`src/rtl/alarm_ctrl.sv`:
```
// Alarm-time controller: stores the alarm time, detects the minute match
// against the running clock, and sequences ring / snooze / dismiss / timeout.
//
// state     | meaning
// ----------+------------------------------------------------------------
// S_IDLE    | arm switch off; no alarm activity
// S_ARMED   | waiting for the clock to reach the alarm time
// S_RINGING | alarm sounding; ring counter counts seconds to timeout
// S_SNOOZE  | silenced after snooze; snooze counter counts down the pause
module alarm_ctrl #(
    parameter int RING_SECS   = 60,
    parameter int SNOOZE_SECS = 300,
    parameter int MAX_SNOOZE  = 3
) (
    input  logic       CLK,
    input  logic       RST,
    input  logic       tick_1hz,
    input  logic [4:0] cur_hour,
    input  logic [5:0] cur_min,
    input  logic [5:0] cur_sec,
    input  logic       set_en,
    input  logic [4:0] set_hour,
    input  logic [5:0] set_min,
    input  logic       arm_sw,
    input  logic       snooze,
    input  logic       dismiss,
    output logic       alarmFlag,
    output logic       armed,
    output logic       snoozing,
    output logic [4:0] alm_hour,
    output logic [5:0] alm_min,
    output logic [1:0] snooze_left
);

    localparam int CNT_MAX = (RING_SECS > SNOOZE_SECS) ? RING_SECS : SNOOZE_SECS;
    localparam int CW      = (CNT_MAX > 2) ? $clog2(CNT_MAX) : 1;

    localparam logic [CW-1:0] RING_LAST = CW'(RING_SECS - 1);
    localparam logic [CW-1:0] SNZ_LAST  = CW'(SNOOZE_SECS - 1);
    localparam logic [1:0]    SNZ_INIT  = 2'(MAX_SNOOZE);

    typedef enum logic [1:0] {
        S_IDLE,
        S_ARMED,
        S_RINGING,
        S_SNOOZE
    } state_t;

    state_t          r_state;
    state_t          w_state_nxt;
    logic [CW-1:0]   r_cnt;
    logic [CW-1:0]   w_cnt_nxt;
    logic [1:0]      r_snz_left;
    logic [1:0]      w_snz_left_nxt;
    logic            r_hit_d;
    logic            r_alarm;
    logic            r_armed;
    logic            r_snoozing;
    logic [4:0]      r_alm_hour;
    logic [5:0]      r_alm_min;
    logic            w_hit;
    logic            w_trigger;
    logic            w_load_ok;

    assign w_load_ok = set_en && (set_hour <= 5'd23) && (set_min <= 6'd59);
    assign w_hit     = (cur_hour == r_alm_hour) && (cur_min == r_alm_min) && (cur_sec == 6'd0);
    assign w_trigger = w_hit && !r_hit_d;

    // Next-state, counter and snooze-budget logic; event priority is encoded
    // by the if/else order within each state.
    always_comb begin
        w_state_nxt    = r_state;
        w_cnt_nxt      = r_cnt;
        w_snz_left_nxt = r_snz_left;
        if (!arm_sw) begin
            w_state_nxt    = S_IDLE;
            w_snz_left_nxt = SNZ_INIT;
        end else begin
            case (r_state)
                S_IDLE: begin
                    w_state_nxt    = S_ARMED;
                    w_snz_left_nxt = SNZ_INIT;
                end
                S_ARMED: begin
                    // a valid load outranks a trigger in the same cycle
                    if (!w_load_ok && w_trigger) begin
                        w_state_nxt = S_RINGING;
                    end
                end
                S_RINGING: begin
                    if (w_load_ok || dismiss) begin
                        w_state_nxt    = S_ARMED;
                        w_snz_left_nxt = SNZ_INIT;
                    end else if (snooze && (r_snz_left != 2'd0)) begin
                        w_state_nxt    = S_SNOOZE;
                        w_snz_left_nxt = r_snz_left - 2'd1;
                    end else if (tick_1hz) begin
                        if (r_cnt == RING_LAST) begin
                            w_state_nxt    = S_ARMED;
                            w_snz_left_nxt = SNZ_INIT;
                        end else begin
                            w_cnt_nxt = r_cnt + CW'(1);
                        end
                    end
                end
                S_SNOOZE: begin
                    if (w_load_ok || dismiss) begin
                        w_state_nxt    = S_ARMED;
                        w_snz_left_nxt = SNZ_INIT;
                    end else if (tick_1hz) begin
                        if (r_cnt == SNZ_LAST) begin
                            w_state_nxt = S_RINGING;
                        end else begin
                            w_cnt_nxt = r_cnt + CW'(1);
                        end
                    end
                end
                default: begin
                    w_state_nxt = S_IDLE;
                end
            endcase
        end
        // every state entry starts its timer from zero
        if (w_state_nxt != r_state) begin
            w_cnt_nxt = '0;
        end
    end

    // State, timer and registered outputs.
    always_ff @(posedge CLK or posedge RST) begin
        if (RST) begin
            r_state    <= S_IDLE;
            r_cnt      <= '0;
            r_snz_left <= SNZ_INIT;
            r_hit_d    <= 1'b0;
            r_alarm    <= 1'b0;
            r_armed    <= 1'b0;
            r_snoozing <= 1'b0;
        end else begin
            r_state    <= w_state_nxt;
            r_cnt      <= w_cnt_nxt;
            r_snz_left <= w_snz_left_nxt;
            r_hit_d    <= w_hit;
            r_alarm    <= (w_state_nxt == S_RINGING);
            r_armed    <= (w_state_nxt != S_IDLE);
            r_snoozing <= (w_state_nxt == S_SNOOZE);
        end
    end

    // Alarm-time registers; an out-of-range hour or minute drops the whole load.
    always_ff @(posedge CLK or posedge RST) begin
        if (RST) begin
            r_alm_hour <= 5'd0;
            r_alm_min  <= 6'd0;
        end else if (w_load_ok) begin
            r_alm_hour <= set_hour;
            r_alm_min  <= set_min;
        end
    end

    assign alarmFlag   = r_alarm;
    assign armed       = r_armed;
    assign snoozing    = r_snoozing;
    assign alm_hour    = r_alm_hour;
    assign alm_min     = r_alm_min;
    assign snooze_left = r_snz_left;

endmodule

```
`config.mk`:
```
export PLATFORM = ihp-sg13g2
export DESIGN_NAME = alarm_ctrl
export DESIGN_NICKNAME = d
export VERILOG_FILES = /design/src/rtl/alarm_ctrl.sv
export SDC_FILE = /design/constraint.sdc
export NUM_CORES = 1
export LEC_CHECK = 0
export ABC_AREA = 1
export BUFFER_PORTS_ARGS = -buffer_cell sg13g2_buf_2
export CAP_MARGIN = 10
export CORE_MARGIN = 22
export CORE_UTILIZATION = 25
export CTS_CLUSTER_DIAMETER = 80
export DETAILED_ROUTE_END_ITERATION = 10
export GPL_TIMING_DRIVEN = 1
export PLACE_DENSITY = 0.51
export SYNTH_ARGS = -nofsm -noshare
export SYNTH_HDL_FRONTEND = slang
export SYNTH_SLANG_ARGS = --single-unit
export TNS_END_PERCENT = 50
```
`constraint.sdc`:
```
create_clock -name CLK -period 1.4 [get_ports CLK]
set_input_delay 0.28 -clock CLK [delete_from_list [all_inputs] [get_ports CLK]]
set_output_delay 0.28 -clock CLK [all_outputs]
set_load 0.05 [all_outputs]
```
* Yosys cells after proc, flatten, opt, wreduce, memory -nomap -nowiden
Cells that the tools add are included.
** Operators by class
- Multiplexer cells :: 27
- Order comparisons :: 2
- Reductions and logical operators :: 18
- Equality and inequality tests :: 21
- Add/sub/neg operators :: 2
** Operators with widths (number)
- 9-bit two-way mux :: 9
- 2-bit two-way mux :: 15
- 3-bit inequality test, second input constant :: 8
- 9-bit one-hot mux with 2 select lines :: 1
- 5-bit inequality test, second input constant :: 2
- 9-bit by 1-bit adder with 9-bit output, second input constant :: 1
- 9-bit by 6-bit == test with 1-bit output, second input constant :: 1
- 9-bit == test, second input constant :: 1
- 9-bit AND reduction :: 1
- 2-bit == test, second input constant :: 4
- 2-bit one-hot mux with 4 select lines :: 1
- 1-bit logical AND :: 7
- 6-bit == test :: 1
- 6-bit <= comparator, second input constant :: 1
- 6-bit logical NOT :: 1
- 2-bit one-hot mux with 3 select lines :: 1
- 2-bit nonzero test :: 3
- 5-bit == test :: 1
- 5-bit <= comparator, second input constant :: 1
- 4-bit by 1-bit inequality test with 1-bit output, second input constant :: 1
- 4-bit AND reduction :: 1
- 3-bit nonzero test :: 1
- 2-bit by 1-bit == test with 1-bit output, second input constant :: 1
- 1-bit logical NOT :: 2
- 4 further kinds :: 4
** Word-level totals
- Flip-flop bits (word level) :: 28
- Input port bits :: 35
- Output and inout port bits :: 16

* Logic depth before layout (Yosys ltp)
- Depth in word-level cells :: 11
- Mapped depth :: 17
- Depth with buffers taken out :: 17

* Least setup slack after synthesis
No wires, ideal clock.
- Path kind :: reg2reg
- Start point :: register alm_hour[2] (netlist name)
- End point :: register r_snz_left[0] (netlist: snooze_left[0])
- Path buffers :: 0
- Stages on the path, launching flop included :: 17
- Data arrival time :: 1.225 ns
- Setup slack :: 0.055 ns
- Cells stage by stage :: dfrbpq_1 > inv_2 > nand2_2 > nand2_2 > nor2_2 > nand2_1 > nor2_2 > nand3_1 > nand2_1 > nand3_1 > nand2_2 > nand3_1 > nand2_1 > nand2_2 > nand2_2 > nand2_1 > nand2_1
** RTL lines
- to (signal assigned) :: RTL line 142 : r_snz_left <= w_snz_left_nxt;
- to (decl) :: RTL line 53 : logic [1:0] r_snz_left;

* Worst setup path after layout
- Start point :: register r_alm_hour[2] (netlist: alm_hour[2])
- End point :: register r_cnt[7]
** Between the ends
- Longest elaborated chain between the ends :: 11
- Elaborated cells on any way between the ends :: 20
- Classes of those cells :: 9 x eq/ne; 4 x mux; 7 x reduce/logical
** Ends and longest elaborated chain
- from (decl) :: RTL line 59 : logic [4:0] r_alm_hour;
- from (signal assigned) :: RTL line 156 : r_alm_hour <= set_hour;
- 5-bit == test * :: RTL line 66 : assign w_hit = (cur_hour == r_alm_hour) && (cur_min == r_alm_min) && (cur_sec == 6'd0);
- 1-bit logical AND * (2 in series) :: RTL line 66
- 1-bit logical AND * :: RTL line 67 : assign w_trigger = w_hit && !r_hit_d;
- 1-bit logical AND * :: RTL line 86 : if (!w_load_ok && w_trigger) begin
- 2-bit two-way mux * :: RTL line 86
- 2-bit one-hot mux with 4 select lines * :: RTL line 79 : case (r_state)
- 2-bit two-way mux * :: RTL line 75 : if (!arm_sw) begin
- via w_state_nxt[0] :: RTL line 50 : state_t w_state_nxt;
- 2-bit inequality test * :: RTL line 124 : if (w_state_nxt != r_state) begin
- 3-bit inequality test (no source line) (tied with other cells)
- 9-bit AND reduction (no source line)
- to (signal assigned) :: RTL line 141 : r_cnt <= w_cnt_nxt;
- to (decl) :: RTL line 51 : logic [CW-1:0] r_cnt;
Mark *: on every way through the listed nets, which the timed path passes. The rest lies on a longest branch.
A chain may end at the register's enable or synchronous reset.

==> impl_metrics.toml <==
[die]
initial_utilization = 0.261
core-area_um2 = 11600
tap_cells = 0
die_h_um = 154
design.die.area_um2 = 23700
ios = 51
fp.dieW_um = 154
fp-row-count = 28

[timing]
fin_crit_sh = 0.912
period_needed_ns = 1.28
drv_fanout = 0
max_freq_ghz = 0.783
finalMaxSlewViolations = 0
hold_viol = 0
fin_skew_ns = 0.00111
setup_viol = 0
tightest_slew_ns = 0.224
slew_headroom = 0.911

[drt]
drt_wl_total_mm = 6.13
metal4_length_um = 31
drc = 0
metal3WireLength_mm = 2.87
ant_nets = 0
top_layer_used = "Metal4"
dr.pass1.iters = 4
viasPerCell = 5.11
post_drt_wl_per_cell_um = 22.2
drtIter0Drc = 28
vias = 1409
wl_metal2_mm = 3.23

[place]
io_buffers = 50
hpwl_mm = 5.09
postPlaceCellArea_um2 = 3570
gp_congestion = 0.564
dp.cells = 268

[finish]
fin_util = 0.321
final_cells = 276
layout_commonest_cell = "buf_2"
n_antenna_cell = 0
nets = 313
finalInstanceArea_um2 = 3720
area_growth_pct = 23.3
most-common-layout-cells = "50 x buf_2, 35 x nand2_1, 21 x buf_1"
drive_gt1_frac = 0.449

[logic_synthesis]
syn_nets = 237
synthSimpleGateAreaFrac = 0.389
synthMuxAreaShare = 0.0361
ys_ff_latch = 28
yosysSeqAreaShare = 0.454
synth_cell_type_count = 26
synth_comb_area_leader = "simple AND/OR/NAND/NOR gates"
yosys_warnings = 1
synth_xor_area_frac = 0.0240
avgSynthCellArea_um2 = 14.9
syn-cell-area_um2 = 3020
synth_compound_area_frac = 0.0331
synth_cells = 202

[worst_hold_path]
whs_path_depth = 1
hold_path_class = "primary input to register"
hp-start = "arm_sw"

[setup_path]
critical_path.startpoint = "alm_hour[2]"
crit_path_max_fanout = 8
r2r_end = "r_cnt[7]"
criticalPathCategory = "register to register"
rrSetupSlack_ns = 0.12
r2r_start = "alm_hour[2]"
cp.required_ns = 1.47
cp.arrival_ns = 1.35
endpoint = "r_cnt[7]"
critPathCaptureType = "register"
rr_worst_depth = 13
cp-start-kind = "register"

[cts]
cts_made_buffers = 5
clock_tree.root_cell = "buf_4"
tritoncts = "built"
clk_latency_ns = 0.19
cts.sinks = 28
clkTransAtPathRegs_ns = 0.05
cts.htree.levels = 2
cts_buffer_depth = 2

[status]
status = "finished, final reports clean"

[global_route]
grt.overflow.total = 0
grt_usage = 0.0347
grt_pass1_vias = 1471
grt_max_degree = 9
antenna_found_initial = 0
grt_pass1_wl_mm = 9.14

[pwr]
ir_drop_mv = 4.81
leakage_nw = 502
p_per_area_nw_per_um2 = 483

[flow_run]
max_cap_viol_count = 0
-- final cells by class --
type / instances / area (um^2)
Clock buffer: 5 / 72.6
Fill cell: 803 / 7860
Inverter: 25 / 160
Multi-Input combinational cell: 147 / 1490
Sequential cell: 28 / 1390
Timing Repair Buffer: 71 / 606
-- flip-flops by register name, summed over array words and instances (netlist names) --
name and count:
snooze_left 2, snoozing 1, r_hit_d 1, alm_min 6
alm_hour 5, armed 1, r_state 2, alarmFlag 1
r_cnt 9
-- power by group --
group / switching (mW) / total, mW / internal, mW
clock: 0.163 / 0.296 / 0.132
combinational: 0.203 / 0.333 / 0.130
sequential: 0.0288 / 1.17 / 1.14
total: 0.395 / 1.80 / 1.40
-- per-layer routing --
layer,track usage,vias to the layer above
Metal1,-,807
Metal5,0,-
Metal3,0.0603,8
Metal4,0,0
Metal2,0.0807,594
-- worst max-delay path, cell delays in order, from the launching register on --
cell      delay, ns
dfrbpq_2       0.21
inv_2          0.04
nand2_2        0.03
nand2_2        0.05
nor2_2         0.06
nand2_2        0.06
nor2_2         0.07
nand3_1        0.11
nand2_1        0.07
nand3_1        0.12
nand2_2        0.05
and2_2         0.13
inv_4          0.07
nor3_2         0.09
-- synthesized netlist by cell type --
cell,n,area share
nor3_1,1,0.0030
mux2_1,6,0.036
nor2b_1,4,0.012
and2_1,2,0.0060
dfrbpq_1,28,0.45
buf_1,1,0.0024
nor3_2,11,0.059
inv_1,16,0.029
and3_1,1,0.0042
inv_4,2,0.0072
nand2_2,14,0.050
a21oi_1,3,0.0090
xor2_1,5,0.024
inv_2,7,0.017
nor2_2,11,0.040
nor2_1,24,0.058
or2_1,1,0.0030
buf_8,1,0.0078
nor2b_2,3,0.013
and2_2,1,0.0036
nand2_1,36,0.087
o21ai_1,8,0.024
nand3_1,8,0.024
nand2b_1,5,0.015
nand2b_2,1,0.0048
nand4_1,2,0.0072
-- timing repair --
| item | 4_1_cts | 5_1_grt |
|---|---|---|
| setup buffers | 0 | 3 |
| resized for setup | 0 | 19 |
| setup endpoints to repair | 0 | 11 |
| hold buffers | 0 | 0 |
-- worst min-delay path by stage --
| stage | to | slack (ns) |
|---|---|---|
| after floorplan | r_cnt[8] | 0.27 |
| after global placement | snooze_left[0] | 0.29 |
| after detailed placement | r_cnt[8] | 0.30 |
| after CTS | armed | 0.20 |
| after global routing | armed | 0.19 |
| final | armed | 0.21 |
-- per-stage QoR --
step           setup TNS (ns)  power [mW]  worst slack (ns)  hold WS [ns]
3_3_place_gp          -0.0817        1.50           -0.0267         0.290
4_1_cts                     0        1.80            0.0832         0.195
2_1_floorplan               0        1.39            0.0549         0.274
6_report                    0        1.80             0.123         0.205
3_5_place_dp          -0.0771        1.50           -0.0210         0.299
5_1_grt               -0.0117        1.87           -0.0103         0.193
-- kinds of logic after synthesis --
kind of cell / count (synthesis)
and+or+nand+nor: 125
AOI/OAI and AO/OA: 11
muxes: 6
buffers and inverters: 27
xor gates and xnor gates: 5
DFF: 28
No activity file was read; power rests on OpenSTA's default activity.
